This design was run with a modified .lib file in place of the original IHP SG13G2 PDK's. Gate delays, capacitances and power were changed (see the excerpt below), so these are not the results of the original IHP SG13G2. The PDK's .lef, .gds and wire RC files are unchanged.

File: src/rtl/mips_alu_iter.sv
// Multi-cycle MIPS ALU: single-cycle logic/arithmetic, bit-serial shifts,
// start/busy/done handshake with registered outputs held until the next done.
module mips_alu_iter #(
  parameter int WIDTH   = 32,
  parameter int SHAMT_W = 5
) (
  input  logic               clk,
  input  logic               rst,
  input  logic               start,
  input  logic [3:0]         alu_ctrl,
  input  logic [WIDTH-1:0]   a,
  input  logic [WIDTH-1:0]   b,
  input  logic [SHAMT_W-1:0] shamt,
  output logic               busy,
  output logic               done,
  output logic [WIDTH-1:0]   result,
  output logic               zero,
  output logic               overflow,
  output logic               illegal
);

  typedef enum logic [3:0] {
    OP_AND  = 4'b0000, OP_OR   = 4'b0001, OP_ADD  = 4'b0010, OP_SLLV = 4'b0011,
    OP_SRLV = 4'b0100, OP_SRAV = 4'b0101, OP_SUB  = 4'b0110, OP_SLT  = 4'b0111,
    OP_BNE  = 4'b1000, OP_SLL  = 4'b1001, OP_SRL  = 4'b1010, OP_XOR  = 4'b1011,
    OP_NOR  = 4'b1100, OP_SRA  = 4'b1101, OP_ILL  = 4'b1110, OP_SLTU = 4'b1111
  } alu_op_e;

  typedef enum logic [1:0] {S_IDLE, S_EXEC, S_SHIFT} state_e;

  state_e               state_q, state_d;
  alu_op_e              op_q, op_d, op_in;
  logic [WIDTH-1:0]     a_q, a_d, b_q, b_d;
  logic [WIDTH-1:0]     sreg_q, sreg_d, sreg_step;
  logic [SHAMT_W-1:0]   count_q, count_d, amount_in;
  logic                 busy_d, done_d, zero_d, ovf_d, ill_d;
  logic [WIDTH-1:0]     result_d;
  logic [WIDTH-1:0]     sum, diff, exec_res;
  logic                 exec_ovf, in_is_shift;

  assign op_in = alu_op_e'(alu_ctrl);
  assign sum   = a_q + b_q;
  assign diff  = a_q - b_q;

  // Variable shifts take their amount from the low bits of rs instead of the shamt field.
  always_comb begin
    in_is_shift = 1'b0;
    amount_in   = shamt;
    case (op_in)
      OP_SLL, OP_SRL, OP_SRA:    in_is_shift = 1'b1;
      OP_SLLV, OP_SRLV, OP_SRAV: begin
        in_is_shift = 1'b1;
        amount_in   = a[SHAMT_W-1:0];
      end
      default: ;
    endcase
  end

  always_comb begin
    exec_res = '0;
    exec_ovf = 1'b0;
    case (op_q)
      OP_AND:  exec_res = a_q & b_q;
      OP_OR:   exec_res = a_q | b_q;
      OP_XOR:  exec_res = a_q ^ b_q;
      OP_NOR:  exec_res = ~(a_q | b_q);
      OP_ADD: begin
        exec_res = sum;
        exec_ovf = (a_q[WIDTH-1] == b_q[WIDTH-1]) && (sum[WIDTH-1] != a_q[WIDTH-1]);
      end
      OP_SUB: begin
        exec_res = diff;
        exec_ovf = (a_q[WIDTH-1] != b_q[WIDTH-1]) && (diff[WIDTH-1] != a_q[WIDTH-1]);
      end
      OP_BNE:  exec_res = diff;
      // Compare full operands, not the sign of the difference, so SLT cannot overflow.
      OP_SLT:  exec_res = {{(WIDTH-1){1'b0}}, ($signed(a_q) < $signed(b_q))};
      OP_SLTU: exec_res = {{(WIDTH-1){1'b0}}, (a_q < b_q)};
      default: exec_res = '0;
    endcase
  end

  always_comb begin
    case (op_q)
      OP_SLL, OP_SLLV: sreg_step = {sreg_q[WIDTH-2:0], 1'b0};
      OP_SRA, OP_SRAV: sreg_step = {sreg_q[WIDTH-1], sreg_q[WIDTH-1:1]};
      default:         sreg_step = {1'b0, sreg_q[WIDTH-1:1]};
    endcase
  end

  // NOTE: every signal driven here gets a default first so no path leaves it unassigned (no latches).
  always_comb begin
    state_d  = state_q;
    op_d     = op_q;
    a_d      = a_q;
    b_d      = b_q;
    sreg_d   = sreg_q;
    count_d  = count_q;
    busy_d   = busy;
    done_d   = 1'b0;
    result_d = result;
    zero_d   = zero;
    ovf_d    = overflow;
    ill_d    = illegal;
    case (state_q)
      S_IDLE: begin
        busy_d = 1'b0;
        if (start && !busy) begin
          op_d    = op_in;
          a_d     = a;
          b_d     = b;
          sreg_d  = b;
          count_d = amount_in;
          busy_d  = 1'b1;
          state_d = in_is_shift ? S_SHIFT : S_EXEC;
        end
      end
      S_EXEC: begin
        state_d  = S_IDLE;
        done_d   = 1'b1;
        result_d = exec_res;
        zero_d   = (op_q == OP_BNE) ? (a_q != b_q) : (exec_res == '0);
        ovf_d    = exec_ovf;
        ill_d    = (op_q == OP_ILL);
      end
      S_SHIFT: begin
        if (count_q != '0) begin
          sreg_d  = sreg_step;
          count_d = count_q - SHAMT_W'(1);
        end else begin
          state_d  = S_IDLE;
          done_d   = 1'b1;
          result_d = sreg_q;
          zero_d   = (sreg_q == '0);
          ovf_d    = 1'b0;
          ill_d    = 1'b0;
        end
      end
      default: state_d = S_IDLE;
    endcase
  end

  // NOTE: sequential state uses non-blocking assignments so all registers update from pre-edge values.
  always_ff @(posedge clk) begin
    if (rst) begin
      state_q  <= S_IDLE;
      op_q     <= OP_AND;
      a_q      <= '0;
      b_q      <= '0;
      sreg_q   <= '0;
      count_q  <= '0;
      busy     <= 1'b0;
      done     <= 1'b0;
      result   <= '0;
      zero     <= 1'b0;
      overflow <= 1'b0;
      illegal  <= 1'b0;
    end else begin
      state_q  <= state_d;
      op_q     <= op_d;
      a_q      <= a_d;
      b_q      <= b_d;
      sreg_q   <= sreg_d;
      count_q  <= count_d;
      busy     <= busy_d;
      done     <= done_d;
      result   <= result_d;
      zero     <= zero_d;
      overflow <= ovf_d;
      illegal  <= ill_d;
    end
  end

endmodule
File: config.mk
export PLATFORM = ihp-sg13g2
export DESIGN_NAME = mips_alu_iter
export DESIGN_NICKNAME = d
export VERILOG_FILES = /design/src/rtl/mips_alu_iter.sv
export SDC_FILE = /design/constraint.sdc
export NUM_CORES = 1
export LEC_CHECK = 0
export BUFFER_PORTS_ARGS = -buffer_cell sg13g2_buf_2
export CORE_ASPECT_RATIO = 0.8
export CORE_MARGIN = 30
export CORE_UTILIZATION = 50
export CTS_CLUSTER_DIAMETER = 50
export DETAILED_ROUTE_END_ITERATION = 10
export LIB_FILES = /design/modified/sg13g2_stdcell_typ_1p20V_25C.lib
export PLACE_DENSITY = 0.75
export REMOVE_ABC_BUFFERS = 1
export SLEW_MARGIN = 10
export SYNTH_ARGS = -nofsm -noshare
export SYNTH_HDL_FRONTEND = slang
export SYNTH_SLANG_ARGS = --single-unit
File: constraint.sdc
create_clock -name clk -period 4.28 [get_ports clk]
set_clock_uncertainty 0.15 [all_clocks]
set_input_delay 0.214 -clock clk [delete_from_list [all_inputs] [get_ports clk]]
set_output_delay 0.214 -clock clk [all_outputs]
set_load 0.005 [all_outputs]
File: ihp-sg13g2_excerpts/config.mk
# Excerpt of ihp-sg13g2/config.mk
# A value set with ?= is a default, which the design's own settings replace.
export DONT_USE_CELLS += \
sg13g2_lgcp_1 \
sg13g2_sighold \
sg13g2_slgcp_1 \
sg13g2_dfrbp_2
export MIN_ROUTING_LAYER    ?= Metal2
export MAX_ROUTING_LAYER    ?= Metal5
File: ihp-sg13g2_excerpts/tech.lef
# Excerpt of ihp-sg13g2/lef/sg13g2_tech.lef
LAYER Metal2
  TYPE ROUTING ;
  DIRECTION VERTICAL ;
  PITCH 0.48 ;
  WIDTH 0.20 ;
END Metal2
LAYER Metal3
  TYPE ROUTING ;
  DIRECTION HORIZONTAL ;
  PITCH 0.42 ;
  WIDTH 0.20 ;
END Metal3
LAYER Metal4
  TYPE ROUTING ;
  DIRECTION VERTICAL ;
  PITCH 0.48 ;
  WIDTH 0.20 ;
END Metal4
LAYER Metal5
  TYPE ROUTING ;
  DIRECTION HORIZONTAL ;
  PITCH 0.42 ;
  WIDTH 0.20 ;
END Metal5
# Excerpt of ihp-sg13g2/lef/sg13g2_stdcell.lef
SITE CoreSite
  CLASS CORE ;
  SIZE 0.48 BY 3.78 ;
END CoreSite
File: ihp-sg13g2_excerpts/setRC.tcl
# Excerpt of ihp-sg13g2/setRC.tcl
# kohm/um and pF/um, for estimates until the routed wires are extracted.
set_layer_rc -layer Metal2 -resistance 2.53519E-03 -capacitance 1.69121E-04
set_layer_rc -layer Metal3 -resistance 1.54329E-03 -capacitance 1.82832E-04
set_layer_rc -layer Metal4 -resistance 6.31424E-04 -capacitance 1.66454E-04
set_layer_rc -layer Metal5 -resistance 6.84051E-04 -capacitance 8.57431E-05
set_wire_rc -signal -resistance 2.07259E-03 -capacitance 1.73072E-04
set_wire_rc -clock -resistance 2.48603E-03 -capacitance 1.44812E-04
File: ihp-sg13g2_excerpts/modified/cells.lib
/* modified .lib (not the original values) */
/* An excerpt, not the whole library; the values are the modified ones that the flow read. It holds,
   for a selection of cell families, the type with the most instances after synthesis of the first
   run. Some cells of the worst setup path after synthesis of the first run are included. Some of
   that path's arcs have their delay table, with only the index points near the path's slews and
   loads. Where several tables fit an arc's edges, the slowest sets its delay; tables that set no
   delay on this path are left out. Further tables are examples, with their first few index points
   only. Everything else is left out. */
/* /design/modified/sg13g2_stdcell_typ_1p20V_25C.lib (modified) */
library (sg13g2_stdcell_typ_1p20V_25C) {
  delay_model : table_lookup;
  capacitive_load_unit (1,pf);
  leakage_power_unit : "1pW";
  time_unit : "1ns";
  voltage_unit : "1V";
  nom_voltage : 1.2;
  power_lut_template (POWER_7x7ds1) {
    variable_1 : input_transition_time;
    variable_2 : total_output_net_capacitance;
  }
  lu_table_template (TIMING_DELAY_7x7ds1) {
    variable_1 : input_net_transition;
    variable_2 : total_output_net_capacitance;
  }
  power_lut_template (passive_POWER_7x1ds1) {
    variable_1 : input_transition_time;
  }
  cell (sg13g2_a21oi_1) {
    area : 9.072;
    cell_leakage_power : 132.793;
    pin (Y) {
      direction : "output";
      function : "!((A1*A2)+B1)";
      internal_power () {
        related_pin : "B1";
        rise_power (POWER_7x7ds1) {
          index_1 ("0.0186, 0.0966, 0.174");
          index_2 ("0.001, 0.0234");
          values ( \
            "0.0025355, 0.00304138", \
            "0.00246829, 0.00276001", \
            "0.0026424, 0.00267346" \
          );
        }
      }
    }
    pin (A1) {
      direction : "input";
      capacitance : 0.00256183;
    }
    pin (A2) {
      direction : "input";
      capacitance : 0.00259207;
    }
    pin (B1) {
      direction : "input";
      capacitance : 0.00244655;
    }
  }
  cell (sg13g2_a221oi_1) {
    area : 14.5152;
    pin (Y) {
      direction : "output";
      function : "!((A1*A2)+(B1*B2)+C1)";
      timing () {
        related_pin : "A2";
        timing_sense : negative_unate;
        timing_type : combinational;
        when : "(A1 * B1 * !B2 * !C1)";
        cell_rise (TIMING_DELAY_7x7ds1) {
          index_1 ("0.0186, 0.0966");
          index_2 ("0.001, 0.0234");
          values ( \
            "0.179118, 0.480601", \
            "0.224821, 0.528203" \
          );
        }
      }
    }
    pin (A1) {
      direction : "input";
      capacitance : 0.00252157;
    }
    pin (A2) {
      direction : "input";
      capacitance : 0.0025521;
    }
    pin (B1) {
      direction : "input";
      capacitance : 0.00248585;
    }
    pin (B2) {
      direction : "input";
      capacitance : 0.0025675;
    }
    pin (C1) {
      direction : "input";
      capacitance : 0.00242752;
    }
  }
  cell (sg13g2_and2_1) {
    area : 9.072;
    cell_leakage_power : 214.672;
    pin (X) {
      direction : "output";
      function : "(A*B)";
      timing () {
        related_pin : "A";
        timing_sense : positive_unate;
        timing_type : combinational;
        cell_rise (TIMING_DELAY_7x7ds1) {
          index_1 ("0.0186, 0.0966");
          index_2 ("0.001, 0.0234, 0.039");
          values ( \
            "0.0590048, 0.120223, 0.159119", \
            "0.0876536, 0.149738, 0.188566" \
          );
        }
      }
    }
    pin (A) {
      direction : "input";
      capacitance : 0.00165266;
    }
    pin (B) {
      direction : "input";
      capacitance : 0.00164848;
    }
  }
  cell (sg13g2_buf_1) {
    area : 7.2576;
    cell_leakage_power : 82.7377;
    pin (X) {
      direction : "output";
      function : "A";
    }
    pin (A) {
      direction : "input";
      capacitance : 0.00208232;
    }
  }
  cell (sg13g2_buf_2) {
    area : 9.072;
    pin (X) {
      direction : "output";
      function : "A";
      timing () {
        related_pin : "A";
        timing_sense : positive_unate;
        timing_type : combinational;
        cell_rise (TIMING_DELAY_7x7ds1) {
          index_1 ("0.0966, 0.174");
          index_2 ("0.001, 0.0468, 0.078");
          values ( \
            "0.128107, 0.225671, 0.285563", \
            "0.161294, 0.260888, 0.320872" \
          );
        }
      }
    }
    pin (A) {
      direction : "input";
      capacitance : 0.00240972;
    }
  }
  cell (sg13g2_dfrbpq_1) {
    area : 48.9888;
    cell_leakage_power : 816.826;
    pin (Q) {
      direction : "output";
      function : "IQ";
      timing () {
        related_pin : "CLK";
        timing_sense : non_unate;
        timing_type : rising_edge;
        cell_fall (TIMING_DELAY_7x7ds1) {
          index_1 ("0.0186, 0.0966");
          index_2 ("0.001, 0.0234");
          values ( \
            "0.226799, 0.307403", \
            "0.282084, 0.362874" \
          );
        }
      }
    }
    pin (CLK) {
      direction : "input";
      capacitance : 0.00274198;
      internal_power () {
        rise_power (passive_POWER_7x1ds1) {
          index_1 ("0.0186, 0.0966, 0.174");
          values ( \
            "0.0135876, 0.0131124, 0.0131449" \
          );
        }
      }
    }
    pin (D) {
      direction : "input";
      capacitance : 0.00140542;
    }
    pin (RESET_B) {
      direction : "input";
      capacitance : 0.00503579;
    }
    ff (IQ,IQN) {
      clear : "RESET_B'";
      clocked_on : "CLK";
      next_state : "D";
    }
  }
  cell (sg13g2_inv_1) {
    area : 5.4432;
    cell_leakage_power : 84.4243;
    pin (Y) {
      direction : "output";
      function : "!(A)";
      timing () {
        related_pin : "A";
        timing_sense : negative_unate;
        timing_type : combinational;
        cell_rise (TIMING_DELAY_7x7ds1) {
          index_1 ("0.0186, 0.0966");
          index_2 ("0.001, 0.0234, 0.039");
          values ( \
            "0.0201534, 0.083199, 0.125574", \
            "0.0390367, 0.124831, 0.168895" \
          );
        }
      }
    }
    pin (A) {
      direction : "input";
      capacitance : 0.0026954;
    }
  }
  cell (sg13g2_mux2_1) {
    area : 18.144;
    cell_leakage_power : 320.241;
    pin (X) {
      direction : "output";
      function : "(!S*A0)+(S*A1)";
      timing () {
        related_pin : "A0";
        timing_sense : positive_unate;
        timing_type : combinational;
        cell_rise (TIMING_DELAY_7x7ds1) {
          index_1 ("0.0186, 0.0966");
          index_2 ("0.001, 0.0234");
          values ( \
            "0.101091, 0.191455", \
            "0.146533, 0.237323" \
          );
        }
      }
    }
    pin (A0) {
      direction : "input";
      capacitance : 0.00230786;
    }
    pin (A1) {
      direction : "input";
      capacitance : 0.00239423;
    }
    pin (S) {
      direction : "input";
      capacitance : 0.00419176;
    }
  }
  cell (sg13g2_nand2_1) {
    area : 7.2576;
    cell_leakage_power : 122.681;
    pin (Y) {
      direction : "output";
      function : "!(A*B)";
      timing () {
        related_pin : "A";
        timing_sense : negative_unate;
        timing_type : combinational;
        cell_rise (TIMING_DELAY_7x7ds1) {
          index_1 ("0.0186, 0.0966");
          index_2 ("0.001, 0.0234");
          values ( \
            "0.0238539, 0.0912033", \
            "0.0458909, 0.135989" \
          );
        }
      }
      internal_power () {
        related_pin : "B";
        rise_power (POWER_7x7ds1) {
          index_1 ("0.0186, 0.0966, 0.174");
          index_2 ("0.001, 0.0234, 0.039");
          values ( \
            "0.00189897, 0.0020426, 0.00201857", \
            "0.00175046, 0.00191008, 0.00191514", \
            "0.00186371, 0.00185004, 0.00188617" \
          );
        }
      }
    }
    pin (A) {
      direction : "input";
      capacitance : 0.00277049;
    }
    pin (B) {
      direction : "input";
      capacitance : 0.002859;
    }
  }
  cell (sg13g2_nor2_1) {
    area : 7.2576;
    cell_leakage_power : 120.239;
    pin (Y) {
      direction : "output";
      function : "!(A+B)";
    }
    pin (A) {
      direction : "input";
      capacitance : 0.00282783;
    }
    pin (B) {
      direction : "input";
      capacitance : 0.00271473;
    }
  }
  cell (sg13g2_nor4_2) {
    area : 21.7728;
    pin (Y) {
      direction : "output";
      function : "!(A+B+C+D)";
      timing () {
        related_pin : "C";
        timing_sense : negative_unate;
        timing_type : combinational;
        cell_rise (TIMING_DELAY_7x7ds1) {
          index_1 ("0.0186, 0.0966");
          index_2 ("0.001, 0.0468, 0.078");
          values ( \
            "0.135405, 0.542429, 0.815403", \
            "0.170444, 0.581091, 0.854891" \
          );
        }
      }
    }
    pin (A) {
      direction : "input";
      capacitance : 0.00535576;
    }
    pin (B) {
      direction : "input";
      capacitance : 0.00531696;
    }
    pin (C) {
      direction : "input";
      capacitance : 0.00527502;
    }
    pin (D) {
      direction : "input";
      capacitance : 0.00514659;
    }
  }
  cell (sg13g2_o21ai_1) {
    area : 9.072;
    cell_leakage_power : 179.829;
    pin (Y) {
      direction : "output";
      function : "!((A1+A2)*B1)";
      timing () {
        related_pin : "B1";
        timing_sense : negative_unate;
        timing_type : combinational;
        when : "(!A1 * A2)";
        cell_fall (TIMING_DELAY_7x7ds1) {
          index_1 ("0.0966, 0.174, 0.3294");
          index_2 ("0.001, 0.0234, 0.039");
          values ( \
            "0.0441341, 0.141818, 0.197917", \
            "0.0536266, 0.170846, 0.23075", \
            "0.0657715, 0.215607, 0.285756" \
          );
        }
      }
    }
    pin (A1) {
      direction : "input";
      capacitance : 0.00229265;
    }
    pin (A2) {
      direction : "input";
      capacitance : 0.00227161;
    }
    pin (B1) {
      direction : "input";
      capacitance : 0.00218255;
    }
  }
  cell (sg13g2_or2_1) {
    area : 9.072;
    cell_leakage_power : 110.299;
    pin (X) {
      direction : "output";
      function : "(A+B)";
      timing () {
        related_pin : "B";
        timing_sense : positive_unate;
        timing_type : combinational;
        cell_rise (TIMING_DELAY_7x7ds1) {
          index_1 ("0.0186, 0.0966, 0.174");
          index_2 ("0.001, 0.0234");
          values ( \
            "0.050625, 0.114282", \
            "0.0837737, 0.148106", \
            "0.104559, 0.169709" \
          );
        }
      }
    }
    pin (A) {
      direction : "input";
      capacitance : 0.00187625;
    }
    pin (B) {
      direction : "input";
      capacitance : 0.00174581;
    }
  }
  cell (sg13g2_tiehi) {
    area : 7.2576;
    cell_leakage_power : 52.2595;
    pin (L_HI) {
      direction : "output";
      function : "1";
    }
  }
  cell (sg13g2_xnor2_1) {
    area : 14.5152;
    cell_leakage_power : 155.814;
    pin (Y) {
      direction : "output";
      function : "!(A^B)";
    }
    pin (A) {
      direction : "input";
      capacitance : 0.00371038;
    }
    pin (B) {
      direction : "input";
      capacitance : 0.00335828;
    }
  }
  cell (sg13g2_xor2_1) {
    area : 14.5152;
    pin (X) {
      direction : "output";
      function : "(A^B)";
      timing () {
        related_pin : "A";
        timing_sense : non_unate;
        timing_type : combinational;
        cell_fall (TIMING_DELAY_7x7ds1) {
          index_1 ("0.0186, 0.0966");
          index_2 ("0.001, 0.0234, 0.039");
          values ( \
            "0.0619524, 0.194537, 0.284266", \
            "0.102626, 0.246905, 0.337222" \
          );
        }
      }
    }
    pin (A) {
      direction : "input";
      capacitance : 0.00379188;
    }
    pin (B) {
      direction : "input";
      capacitance : 0.0033895;
    }
  }
}
The following results are with the modified .lib, not the original.
======== Word-level counts from Yosys, hierarchy flattened ========
Index checks and enable logic that the tools add are counted.
storage, ports and cells
  input port bits ......................... 76
  output and inout port bits .............. 37
  word-level logic and storage cells ...... 99
  bits in registers ....................... 144
cells by class
  magnitude comparators ................... 2
  $add $sub $neg .......................... 3
  equality and inequality tests ........... 30
  bitwise operators ....................... 4
  reduce and logical (&&, ||, !) cells .... 21
  mux-type cells .......................... 26
operator list
  kind                                                  number
  case mux 32 bit (8 select lines)                      1
  case mux 32 bit (2 select lines)                      3
  two-way mux 32 bit                                    3
  logical NOT 32 bit                                    2
  < comparator 32 bit                                   2
  equality test 4 bit (second input constant)           10
  adder 32 bit                                          1
  AND 32 bit                                            1
  != test 32 bit                                        1
  inverter 32 bit                                       1
  bitwise OR 32 bit                                     1
  subtractor 32 bit                                     1
  bitwise XOR 32 bit                                    1
  equality test 4 x 3 -> 1 bit (second input constant)  5
  two-way mux 5 bit                                     3
  equality test 4 x 2 -> 1 bit (second input constant)  3
  case mux 1 bit (2 select lines)                       5
  case mux 5 bit (2 select lines)                       1
  != test 2 bit (second input constant)                 4
  two-way mux 1 bit                                     6
  two-way mux 2 bit                                     3
  AND reduction 2 bit                                   3
  OR reduction 2 bit                                    3
  OR reduction 6 bit                                    1
  other kinds (16)                                      21

======== Longest topological paths before layout ========
Gate-level depths: netlist of the first run.
  depth after elaboration ................. 6
  mapped depth ............................ 19
  depth with buffers taken out ............ 14

======== Least setup slack after synthesis of the first run ========
OpenSTA, ideal clock, no wires.
  path kind ............................... register to register
  start ................................... reg b_q[0]
  end ..................................... reg zero
  path buffers ............................ 5
  setup slack ............................. 0.959 ns
  data arrival time ....................... 2.993 ns
  stages on the path, launching flop included .. 20
  library setup time ...................... 0.178 ns
  cells stage by stage .................... dfrbpq_1 -> buf_4 -> nor2b_1 -> a221oi_1 -> buf_2 -> o21ai_1 -> a21oi_2 -> or2_1 -> buf_1 -> a221oi_1 -> buf_2 -> nor3_2 -> o21ai_1 -> a221oi_1 -> buf_2 -> xor2_1 -> a221oi_1 -> o21ai_1 -> nor4_2 -> a21o_1
on the way
  cells in the longest elaborated chain, start to end .. 6
  elaborated cells between the ends (all ways) .. 13
  those cells by class .................... 2 x add/sub; 2 x order compare; 1 x eq/ne; 3 x mux; 4 x bitwise; 1 x reduce/logical
RTL lines
  what                                                                  RTL line  RTL
  start, declared                                                       33        logic [WIDTH-1:0] a_q, a_d, b_q, b_d;
  start signal, assigned                                                149       b_q <= '0;
  start signal, assigned                                                162       b_q <= b_d;
  parallel branches: the longest is 4 deep, another holds adder 32 bit  n/a
  two-way mux 1 bit (*)                                                 122       zero_d = (op_q == OP_BNE) ? (a_q != b_q) : (exec_res == '0);
  case mux 1 bit (2 select lines) (*)                                   105       case (state_q)
  end signal, assigned                                                  168       zero <= zero_d;
  end, declared                                                         17        output logic zero,
Mark *: on every way between the ends.
A chain may end at the register's enable or synchronous reset.

======== Worst setup path after layout of the first run ========
  start ................................... reg b_q[1]
  end ..................................... reg zero
The elaborated chain is that of the path after synthesis.

======== Use of the excerpt's cells after synthesis of the first run ========
instances and area
  library cell      number  area of all instances (µm²)
  nand2_1           314     2278.9
  nor2_1            258     1872.5
  a21oi_1           248     2249.9
  buf_1             216     1567.6
  o21ai_1           191     1732.8
  dfrbpq_1          144     7054.4
  mux2_1            54      979.8
  inv_1             54      293.9
  a221oi_1          46      667.7
  buf_2             36      326.6
  xnor2_1           34      493.5
  xor2_1            26      377.4
  or2_1             26      235.9
  and2_1            21      190.5
  nor4_2            4       87.1
  tiehi             1       7.3
  other types (26)  378     4242.7
  all cells         2051    24658.3

======== Slew, load and delay along the worst setup path after synthesis of the first run ========
OpenSTA, ideal clock, no wires.
start of the path
  path kind ............................... register to register
  launch clock arrival .................... 0.0000 ns
arc by arc
  library cell  timing arc  transitions  input transition (ns)  fanout  load (pF)  arc delay (ns)  output arrival (ns)
  dfrbpq_1      CLK->Q      rise->fall   0.0000                 1       0.0033     0.2218          0.2218
  buf_4         A->X        fall->fall   0.0308                 8       0.0210     0.1126          0.3344
  nor2b_1       B_N->Y      fall->fall   0.0429                 2       0.0051     0.1172          0.4516
  a221oi_1      B2->Y       fall->rise   0.0454                 1       0.0024     0.1967          0.6482
  buf_2         A->X        rise->rise   0.1535                 4       0.0099     0.1718          0.8201
  o21ai_1       A1->Y       rise->fall   0.0520                 2       0.0078     0.0756          0.8957
  a21oi_2       A2->Y       fall->rise   0.0584                 5       0.0113     0.1451          1.0408
  or2_1         B->X        rise->rise   0.1263                 1       0.0021     0.0949          1.1357
  buf_1         A->X        rise->rise   0.0230                 3       0.0097     0.1056          1.2413
  a221oi_1      A1->Y       rise->fall   0.0678                 1       0.0024     0.1214          1.3628
  buf_2         A->X        fall->fall   0.1064                 4       0.0158     0.1653          1.5281
  nor3_2        A->Y        fall->rise   0.0543                 6       0.0133     0.2019          1.7300
  o21ai_1       A1->Y       rise->fall   0.1880                 2       0.0050     0.0973          1.8272
  a221oi_1      A1->Y       fall->rise   0.0716                 1       0.0024     0.2101          2.0373
  buf_2         A->X        rise->rise   0.1547                 4       0.0111     0.1749          2.2122
  xor2_1        A->X        rise->fall   0.0549                 1       0.0025     0.0902          2.3024
  a221oi_1      A2->Y       fall->rise   0.0864                 1       0.0022     0.2357          2.5381
  o21ai_1       B1->Y       rise->fall   0.1573                 2       0.0074     0.0838          2.6219
  nor4_2        C->Y        fall->rise   0.0666                 1       0.0024     0.1697          2.7916
  a21o_1        A2->X       rise->rise   0.1413                 1       0.0014     0.2011          2.9927
at the end point
  data arrival time ....................... 2.9927 ns
  data required time ...................... 3.9519 ns
  setup slack ............................. 0.9592 ns

The following results are with the modified .lib, not the original.
==> impl_metrics.tcl, run 1 <==
set metrics [dict create \
    swShare_pct 22.7 \
    max_cap_violations 0 \
    port_bufs 112 \
    die_w_um 308 \
    whs_path_depth 3 \
    p_seq_share_pct 44.9 \
    series_of_cell_instances_along_the_critical_path "buf_1 -> nand2b_1 -> a221oi_1 -> o21ai_1 -> a21oi_2 -> or2_1 -> a221oi_1 -> buf_2 -> buf_1 -> nor4_2 -> a221oi_1 -> a21oi_2 -> nand2_1 -> nor4_1 -> nand4_1 -> nor4_2 -> a21o_1" \
    timing.setup.tns_ns 0 \
    critical_path.startpoint_type "register" \
    placed_cells 2232 \
    yosys_warnings 1 \
    postSynthRegisterBits 144 \
    final_net_count 2439 \
    globalRouteOverflowTotal 0 \
    outcome "complete, but fails checks" \
    critPathBufInv 3 \
    finalSetupViolations 0 \
    slew_headroom_pct 54.6 \
    crit_arrival_ns 4.32 \
    hold_slack_ns 0.0370 \
    ir_drop_mv 5.51 \
    power.static_leakage_uw 1.36 \
    global_route_wire_length_before_repair_mm 101 \
    final.min_clock_period_ns 4.12 \
    clk_path_buf_depth 3 \
    clock-root-buffer "sg13g2_buf_8" \
    synth_seq_area_share_pct 28.6 \
    yosys-top-cells-count "sg13g2_nand2_1, sg13g2_nor2_1, sg13g2_a21oi_1" \
    failing_checks "max-fanout violations" \
    worst_hold_path_type "primary input to register" \
    die_y_um 259 \
    max_freq_ghz 0.243 \
    detailroute.via_count 15200 \
    synthDominantCellAreaShare_pct 28.6 \
    worstMarginPinSlew_ns 1.14 \
    clock-sinks 144 \
    crit_path_most_repeated_cell "sg13g2_a221oi_1" \
    timing.critical_path.required_ns 4.48 \
    synthesis.area_per_instance_um2 12.0 \
    hold_viol 0 \
    yosys-top-cells-area "sg13g2_dfrbpq_1, sg13g2_nand2_1, sg13g2_a21oi_1" \
    design_internal_power_uw 4280 \
    synth_largest_area_cell "sg13g2_dfrbpq_1" \
    avgViaCountPerCell 6.39 \
    ys.flop_type "sg13g2_dfrbpq_1" \
    drive_gt1_share_pct 8.12 \
    clk-insertion-delay-late_ns 0.54 \
    drt_first_pass_iters 5 \
    synth.most_common_cell "sg13g2_nand2_1" \
    synth.lib_cells_used.distinct 42 \
    initial_utilization_pct 50.7 \
    num_tap_cells 0 \
    power.clock.fraction_pct 33.7 \
    count_of_antenna_violating_nets_left_after_detailed_routing 0 \
    grtUsageTotal_pct 10.7 \
    cts-htree-levels 5 \
    reg2regPathDepth 17 \
    synthesis.area_um2 24700 \
    area.growth.synth_to_final_pct 15.7 \
    postSynthCellCount 2051 \
    grt_max_degree 17 \
    clkTransAtPathRegs_ns 0.04 \
    gp_congestion 0.562 \
    power_density_nw_per_um2 194 \
    power_switching_uw 1250 \
    post_layout_nonfiller_instances 2377 \
    worst-path-stages 17 \
    design.core.area_um2 48700 \
    floorplan.die_area_um2 79700 \
    drt-initial-drc-count 1093 \
    power.share.combinational_pct 21.4 \
    cts_tree "done" \
    worst_path_dominant_cell_family "compound AO/OA/AOI/OAI gates" \
    wl_per_cell_um 27.6 \
    first_global_vias 14800 \
    floorplan.rows 52 \
    post-route-drc-count 0 \
    worst-path-max-fanout 5 \
    critPathKind "register to register" \
    grt_antenna_before_repair 0 \
    fanout_violations 1 \
    critPathCaptureType "register" \
    drt_wl_total_mm 65.7 \
    numCtsBuffers 49 \
    antenna_cells_inserted 0 \
    slew_viol_final 0 \
    timing.final.crit_share_pct 96.2 \
    dp_hpwl_mm 52.6 \
    cpMaxStageDelayCell "sg13g2_a221oi_1" \
    top_level_ports 113 \
    critical-path-max-stage-delay_ns 0.43 \
]
==> metal layers <==
layer	GRT usage, %	vias up	wire, um
Metal1	-	7479	-
Metal3	17.7	792	29800
Metal2	25.4	6900	30700
Metal4	0.477	22	5030
Metal5	0	-	172
==> layout make-up <==
class	instances	area (um2)
Clock buffer	49	1500
Clock inverter	16	87.1
Fill cell	2779	20100
Inverter	58	327
Multi-Input combinational cell	1570	14800
Sequential cell	144	7050
Tie cell	144	1050
Timing Repair Buffer	396	3730
==> power by group through the flow <==
stage,Combinational [uW],Clock [uW],Sequential (uW)
finish,1180,1860,2490
CTS,1140,1880,2480
global placement,1060,0,2500
detailed placement,1080,0,2510
global route,1290,1950,2500
floorplan,709,0,2500
==> cell usage in the layout, fill, tap and decap left out, types with 6 or more instances in the layout <==
cell type	n
sg13g2_inv_1	70
sg13g2_nand2_1	314
sg13g2_a21o_1	24
sg13g2_nor2_1	258
sg13g2_buf_1	206
sg13g2_nand3_1	33
sg13g2_mux2_1	54
sg13g2_buf_8	33
sg13g2_buf_2	119
sg13g2_xor2_1	26
sg13g2_nor4_1	20
sg13g2_tiehi	144
sg13g2_and3_1	6
sg13g2_a22oi_1	32
sg13g2_a221oi_1	46
sg13g2_nor3_1	75
sg13g2_nand2b_1	47
sg13g2_nor2b_1	46
sg13g2_buf_16	16
sg13g2_a21oi_1	247
sg13g2_xnor2_1	34
sg13g2_dfrbpq_1	144
sg13g2_and2_1	21
sg13g2_or2_1	26
sg13g2_nand3b_1	16
sg13g2_o21ai_1	191
sg13g2_dlygate4sd3_1	71
sg13g2_nand4_1	20
==> metrics by stage <==
| stage | total power (uW) | instance area (um2) | util [%] | setup slack (ns) |
|---|---|---|---|---|
| 2_1_floorplan | 3210 | 23200 | - | -1.29 |
| 3_3_place_gp | 3570 | 25700 | 52.8 | 0.325 |
| 3_5_place_dp | 3590 | 25700 | 52.8 | 0.157 |
| 4_1_cts | 5500 | 28400 | 58.4 | 0.123 |
| 5_1_grt | 5730 | 28500 | 58.6 | -0.0457 |
| 6_report | 5530 | 28500 | 58.6 | 0.162 |
==> registers in the layout, summed over array words and instances, names as in the netlist <==
| name | flops |
|---|---|
| count_q | 5 |
| zero | 1 |
| overflow | 1 |
| b_q | 32 |
| op_q | 4 |
| result | 32 |
| done | 1 |
| illegal | 1 |
| sreg_q | 32 |
| a_q | 32 |
| state_q | 2 |
| busy | 1 |
==> what timing repair did <==
item,4_1_cts,5_1_grt
endpoints found under the setup margin,0,4
endpoints found under the hold margin,100,0
resized for setup,0,4
setup buffers,0,9
hold buffers,71,0
==> cell families after synthesis <==
family	after synthesis	synth area share [%]
mux	55	4.05
simple gates	911	30.6
xor+xnor	60	3.53
flops	144	28.6
other cells	1	0.0294
compound gates	544	21.7
buf+inv	336	11.5
==> tightest hold or removal path: stages <==
cell,delay [ns]
sg13g2_buf_2,0.10
sg13g2_buf_1,0.24
sg13g2_nor2_1,0.11
==> path summary, 6_finish.rpt <==
check                          startpoint                      end  slack [ns]
setup / recovery      b_q[1]$_SDFFE_PP0P_        zero$_SDFFE_PP0P_        0.16
hold / removal                        rst  sreg_q[31]$_SDFFE_PP0P_        0.04
setup reg to reg      b_q[1]$_SDFFE_PP0P_        zero$_SDFFE_PP0P_        0.16
hold reg to reg   result[22]$_SDFFE_PP0P_  result[22]$_SDFFE_PP0P_        0.28
Power figures use the tool's default switching activity.
==> run 2: changes to the inputs <==
--- a/config.mk
+++ b/config.mk
@@ -5,12 +5,15 @@
 export SDC_FILE = /design/constraint.sdc
 export NUM_CORES = 1
 export LEC_CHECK = 0
+export ABC_AREA = 0
 export BUFFER_PORTS_ARGS = -buffer_cell sg13g2_buf_2
 export CORE_ASPECT_RATIO = 0.8
 export CORE_MARGIN = 30
 export CORE_UTILIZATION = 50
 export CTS_CLUSTER_DIAMETER = 50
 export DETAILED_ROUTE_END_ITERATION = 10
+export GPL_TIMING_DRIVEN = 0
+export HOLD_SLACK_MARGIN = 0.15
 export LIB_FILES = /design/modified/sg13g2_stdcell_typ_1p20V_25C.lib
 export PLACE_DENSITY = 0.75
 export REMOVE_ABC_BUFFERS = 1
The following results are with the modified .lib, not the original.
==> run 2 against run 1 <==
The flow still finishes with violations (max-fanout violations). Largest cell class unchanged. Critical endpoint unchanged. Clock power about the same. Sequential share of layout area down 0.84 points. Cell count up 2.9%. Total power up 2.5%. Sequential power about the same. Highest routed layer unchanged. Largest power group unchanged. Wire length up 9.0%.
==> impl_metrics.tcl, run 2 (synthesized netlist as in run 1, its figures left out) <==
set metrics [dict create \
    critical_path.startpoint_type "register" \
    post-route-drc-count 0 \
    dp_hpwl_mm 55.8 \
    final.min_clock_period_ns 4.19 \
    final_design_area_no_fill_um2 29600 \
    design.core.area_um2 48700 \
    num_tap_cells 0 \
    whs_path_depth 2 \
    power_density_nw_per_um2 192 \
    first_global_vias 14900 \
    globalRouteOverflowTotal 0 \
    avgViaCountPerCell 6.55 \
    timing.final.crit_share_pct 98.0 \
    reg2regPathDepth 15 \
    gp_congestion 0.526 \
    slew_viol_final 0 \
    die_w_um 308 \
    ir_drop_mv 11.5 \
    grt_max_degree 17 \
    place_area_um2 25800 \
    drt_wl_total_mm 71.6 \
    place_worst_setup_slack_ns -1.36 \
    top_level_ports 113 \
    worstMarginPinSlew_ns 0.606 \
    numCtsBuffers 49 \
    layout.cells.most_common "sg13g2_nand2_1" \
    mostFrequentLayoutCells "sg13g2_nand2_1, sg13g2_nor2_1, sg13g2_a21oi_1" \
    cts-htree-levels 5 \
    clk-insertion-delay-late_ns 0.53 \
    fanout_violations 1 \
    max_cap_violations 0 \
    area.growth.synth_to_final_pct 20.0 \
    timing.critical_path.required_ns 4.49 \
    worst-path-max-fanout 8 \
    initial_utilization_pct 50.7 \
    critPathCaptureType "register" \
    grtUsageTotal_pct 11.5 \
    detailroute.via_count 16000 \
    drive_gt1_share_pct 10.8 \
    power.static_leakage_uw 1.33 \
    clock-sinks 144 \
    drt_first_pass_iters 5 \
    max_freq_ghz 0.239 \
    hold_viol 0 \
    clkTransAtPathRegs_ns 0.04 \
    count_of_antenna_violating_nets_left_after_detailed_routing 0 \
    final_net_count 2507 \
    critPathKind "register to register" \
    worst_hold_path_type "register to register" \
    clk_path_buf_depth 3 \
    outcome "complete, but fails checks" \
    failing_checks "max-fanout violations" \
    clock-root-buffer "sg13g2_buf_8" \
    port_bufs 112 \
    grt_antenna_before_repair 0 \
    die_y_um 259 \
    floorplan.rows 52 \
    crit_arrival_ns 4.40 \
    hold_slack_ns 0.279 \
    antenna_cells_inserted 0 \
    drt-initial-drc-count 1576 \
    wl_per_cell_um 29.3 \
    global_route_wire_length_before_repair_mm 106 \
    cts_tree "done" \
    slew_headroom_pct 75.8 \
    floorplan.die_area_um2 79700 \
    finalSetupViolations 0 \
    layout_setup_ws_ns 0.0874 \
]
[run 2: per-stage QoR]
step | total power [uW] | cells | utilization [%] | setup TNS (ns)
floorplan | 3210 | 1916 | - | -55.13
global placement | 3560 | 2028 | 49.7 | -476.46
detailed placement | 3620 | 2247 | 53.0 | -1.79
CTS | 5590 | 2413 | 59.7 | 0
global route | 5860 | 2445 | 60.8 | -0.0228
finish | 5670 | 2445 | 60.8 | 0
[run 2: path summary, 6_finish.rpt]
path / startpoint / endpoint / slack [ns]
setup / recovery: b_q[0]$_SDFFE_PP0P_ / zero$_SDFFE_PP0P_ / 0.09
hold / removal: result[29]$_SDFFE_PP0P_ / result[29]$_SDFFE_PP0P_ / 0.28
setup reg to reg: b_q[0]$_SDFFE_PP0P_ / zero$_SDFFE_PP0P_ / 0.09
hold reg to reg: result[29]$_SDFFE_PP0P_ / result[29]$_SDFFE_PP0P_ / 0.28
[run 2: cell type report]
| type | instances | area, um2 |
|---|---|---|
| clock inverters | 16 | 87.1 |
| inverters | 58 | 332 |
| repair buffers | 464 | 4650 |
| multi-input cells | 1570 | 14900 |
| fillers | 2684 | 19100 |
| flip-flops and latches | 144 | 7070 |
| tie cells | 144 | 1050 |
| clock buffers | 49 | 1500 |
[run 2: where the power goes]
group	switching, uW	total, uW	internal, uW
Sequential	73.1	2480	2400
Combinational	736	1320	587
Clock	513	1870	1360
[run 2: routing by layer]
| layer | global-route usage (%) | wire length (um) | up-vias |
|---|---|---|---|
| Metal5 | 0.112 | 664 | - |
| Metal4 | 0.802 | 7410 | 72 |
| Metal3 | 18.3 | 31200 | 1058 |
| Metal2 | 27.8 | 32300 | 7272 |
| Metal1 | - | - | 7617 |
[run 2: what timing repair did]
action / 4_1_cts / 5_1_grt
hold buffers: 73 / 0
gates resized for setup: 70 / 52
setup buffers: 33 / 39
gates cloned: 0 / 0
endpoints found under the setup margin: 6 / 5
endpoints found under the hold margin: 107 / 0
pin swaps: 30 / 30
[run 2: critical path, stage by stage (launching register included)]
cell and delay (ns):
sg13g2_dfrbpq_1 0.41, sg13g2_nor2b_1 0.31, sg13g2_a221oi_1 0.24, sg13g2_o21ai_1 0.17
sg13g2_a21oi_2 0.18, sg13g2_buf_2 0.17, sg13g2_o21ai_1 0.20, sg13g2_a221oi_1 0.24
sg13g2_nor3_2 0.20, sg13g2_mux2_1 0.25, sg13g2_a221oi_1 0.33, sg13g2_nand2_1 0.20
sg13g2_nor4_2 0.28, sg13g2_nand4_1 0.22, sg13g2_nor4_2 0.23, sg13g2_a21o_1 0.24
==> run 3: changes to the inputs <==
--- a/config.mk
+++ b/config.mk
@@ -15,7 +15,7 @@
 export GPL_TIMING_DRIVEN = 0
 export HOLD_SLACK_MARGIN = 0.15
 export LIB_FILES = /design/modified/sg13g2_stdcell_typ_1p20V_25C.lib
-export PLACE_DENSITY = 0.75
+export PLACE_DENSITY = 0.69
 export REMOVE_ABC_BUFFERS = 1
 export SLEW_MARGIN = 10
 export SYNTH_ARGS = -nofsm -noshare
The following results are with the modified .lib, not the original.
==> run 3 against run 2 <==
The flow still finishes with violations (max-fanout violations). Utilization up 0.86 points. Highest routed layer unchanged. Wire length up 2.2%. Count of clock-buffer cells in the layout unchanged. Via count up 0.40%. Clock power about the same. First-iteration DRC count down 9.0%. Combinational power up 4%. Die area unchanged. Cell count up 1.5%. Register-to-register slack better by 0.12 ns. Total power up 0.84%.
==> impl_metrics.tcl, run 3 (synthesized netlist as in run 1, its figures left out) <==
set metrics [dict create \
    min-delay-start "rst" \
    power.share.combinational_pct 24.0 \
    failing_checks "max-fanout violations" \
    hold_viol 0 \
    routed-wl-metal3_mm 32.7 \
    count_of_antenna_violating_nets_left_after_detailed_routing 0 \
    startpoint "b_q[1]$_SDFFE_PP0P_" \
    place_worst_setup_slack_ns -1.63 \
    clock-root-buffer "sg13g2_buf_8" \
    final_net_count 2543 \
    grtUsageTotal_pct 11.7 \
    global_route_wire_length_before_repair_mm 108 \
    die_w_um 308 \
    drt_first_pass_iters 5 \
    slew_viol_final 0 \
    fanout_violations 1 \
    die_y_um 259 \
    final-seq-area_um2 7070 \
    clk-insertion-delay-late_ns 0.53 \
    slew_headroom_pct 61.7 \
    setup.reg_to_reg.worst_slack_ns 0.21 \
    globalRouteOverflowTotal 0 \
    design_internal_power_uw 4380 \
    worst_r2r_startpoint "b_q[1]$_SDFFE_PP0P_" \
    final.min_clock_period_ns 4.07 \
    post-route-drc-count 0 \
    critPathKind "register to register" \
    initial_utilization_pct 50.7 \
    layout.cells.most_common "sg13g2_nand2_1" \
    ir_drop_mv 4.15 \
    reg2regPathDepth 17 \
    wl_per_cell_um 29.5 \
    grt_max_degree 17 \
    crit_path_end "zero$_SDFFE_PP0P_" \
    worst-path-max-fanout 8 \
    design.core.area_um2 48700 \
    gp_congestion 0.508 \
    post-route-util_pct 61.6 \
    clk_path_buf_depth 3 \
    avgViaCountPerCell 6.48 \
    detailroute.via_count 16100 \
    worst_hold_path_type "primary input to register" \
    crit_arrival_ns 4.27 \
    num_tap_cells 0 \
    drt_wl_total_mm 73.2 \
    critPathCaptureType "register" \
    hold_slack_ns 0.168 \
    max_freq_ghz 0.246 \
    area.growth.synth_to_final_pct 21.7 \
    max_cap_violations 0 \
    drt-initial-drc-count 1434 \
    layout.filler_cells 2688 \
    clock-sinks 144 \
    cts_tree "done" \
    multi_input_comb_area_um2 14900 \
    top_layer_used "Metal5" \
    port_bufs 112 \
    swShare_pct 23.4 \
    timing.critical_path.required_ns 4.48 \
    antenna_cells_inserted 0 \
    dp_hpwl_mm 56.1 \
    p_seq_share_pct 43.3 \
    floorplan.rows 52 \
    outcome "complete, but fails checks" \
    timing.final.crit_share_pct 95.1 \
    timing.setup.tns_ns 0 \
    mostFrequentLayoutCells "sg13g2_nand2_1, sg13g2_buf_1, sg13g2_nor2_1" \
    finalSetupViolations 0 \
    first_global_vias 15100 \
    drt-metal2-wl_mm 33.2 \
    worstMarginPinSlew_ns 0.959 \
    rr_endpoint "zero$_SDFFE_PP0P_" \
    top_level_ports 113 \
    drive_gt1_share_pct 10.9 \
    layout_setup_ws_ns 0.210 \
    clkTransAtPathRegs_ns 0.04 \
    power_density_nw_per_um2 191 \
    grt_antenna_before_repair 0 \
    critical_path.startpoint_type "register" \
    cts-htree-levels 5 \
    numCtsBuffers 49 \
    power.static_leakage_uw 1.31 \
    power_switching_uw 1340 \
    metal4_wirelength_mm 6.90 \
    power.clock.fraction_pct 32.7 \
    floorplan.die_area_um2 79700 \
]
-- run 3: metrics by stage --
step | power (uW) | instances | cell area [um2]
after detailed placement | 3630 | 2247 | 25800
after global placement | 3580 | 2028 | 24200
after floorplan | 3210 | 1916 | 23200
after CTS | 5610 | 2431 | 29300
after global routing | 5910 | 2481 | 30000
final | 5720 | 2481 | 30000
-- run 3: layer usage --
metal,GRT usage (%),vias to the layer above
Metal4,0.829,41
Metal1,-,7704
Metal3,19.1,927
Metal5,0,-
Metal2,27.9,7411
-- run 3: timing repair --
item / in CTS / in global routing
gates cloned: 0 / 0
pin swaps: 27 / 49
gates resized for setup: 74 / 75
setup buffers: 47 / 59
setup endpoints to repair: 5 / 5
hold buffers: 75 / 0
hold endpoints to repair: 107 / 0
-- run 3: cell type report --
type,instances,share of cell area (%)
clock buffers,49,5.01
multi-input cells,1570,49.6
tie cells,144,3.48
repair buffers,500,16.9
flip-flops and latches,144,23.6
clock inverters,16,0.290
inverters,58,1.11
-- run 3: worst max-delay path, cell delays in order, from the launching register on --
cell,delay (ns)
sg13g2_dfrbpq_1,0.30
sg13g2_buf_2,0.21
sg13g2_nor2b_2,0.23
sg13g2_a221oi_1,0.15
sg13g2_o21ai_1,0.19
sg13g2_a21oi_2,0.18
sg13g2_buf_8,0.16
sg13g2_o21ai_1,0.18
sg13g2_a221oi_1,0.23
sg13g2_nor3_2,0.21
sg13g2_mux2_1,0.26
sg13g2_a221oi_1,0.19
sg13g2_buf_2,0.19
sg13g2_nand2_1,0.10
sg13g2_nor4_2,0.27
sg13g2_nand4_1,0.22
sg13g2_nor4_2,0.21
sg13g2_a21o_1,0.24
-- run 3: how the worst min path moves through the flow --
stage | endpoint | cells past startpoint | slack (ns)
floorplan | a_q[0]$_SDFFE_PP0P_ | 1 | 0.14
global placement | result[21]$_SDFFE_PP0P_ | 2 | 0.26
detailed placement | result[21]$_SDFFE_PP0P_ | 2 | 0.27
CTS | a_q[18]$_SDFFE_PP0P_ | 3 | 0.18
global route | a_q[18]$_SDFFE_PP0P_ | 3 | 0.19
finish | a_q[18]$_SDFFE_PP0P_ | 3 | 0.17
-- run 3: power by group through the flow --
stage	Combinational, uW	Clock (uW)	Sequential [uW]
floorplan	709	0	2500
global placement	1040	0	2540
detailed placement	1140	0	2490
CTS	1260	1880	2470
global route	1480	1950	2490
finish	1370	1870	2480
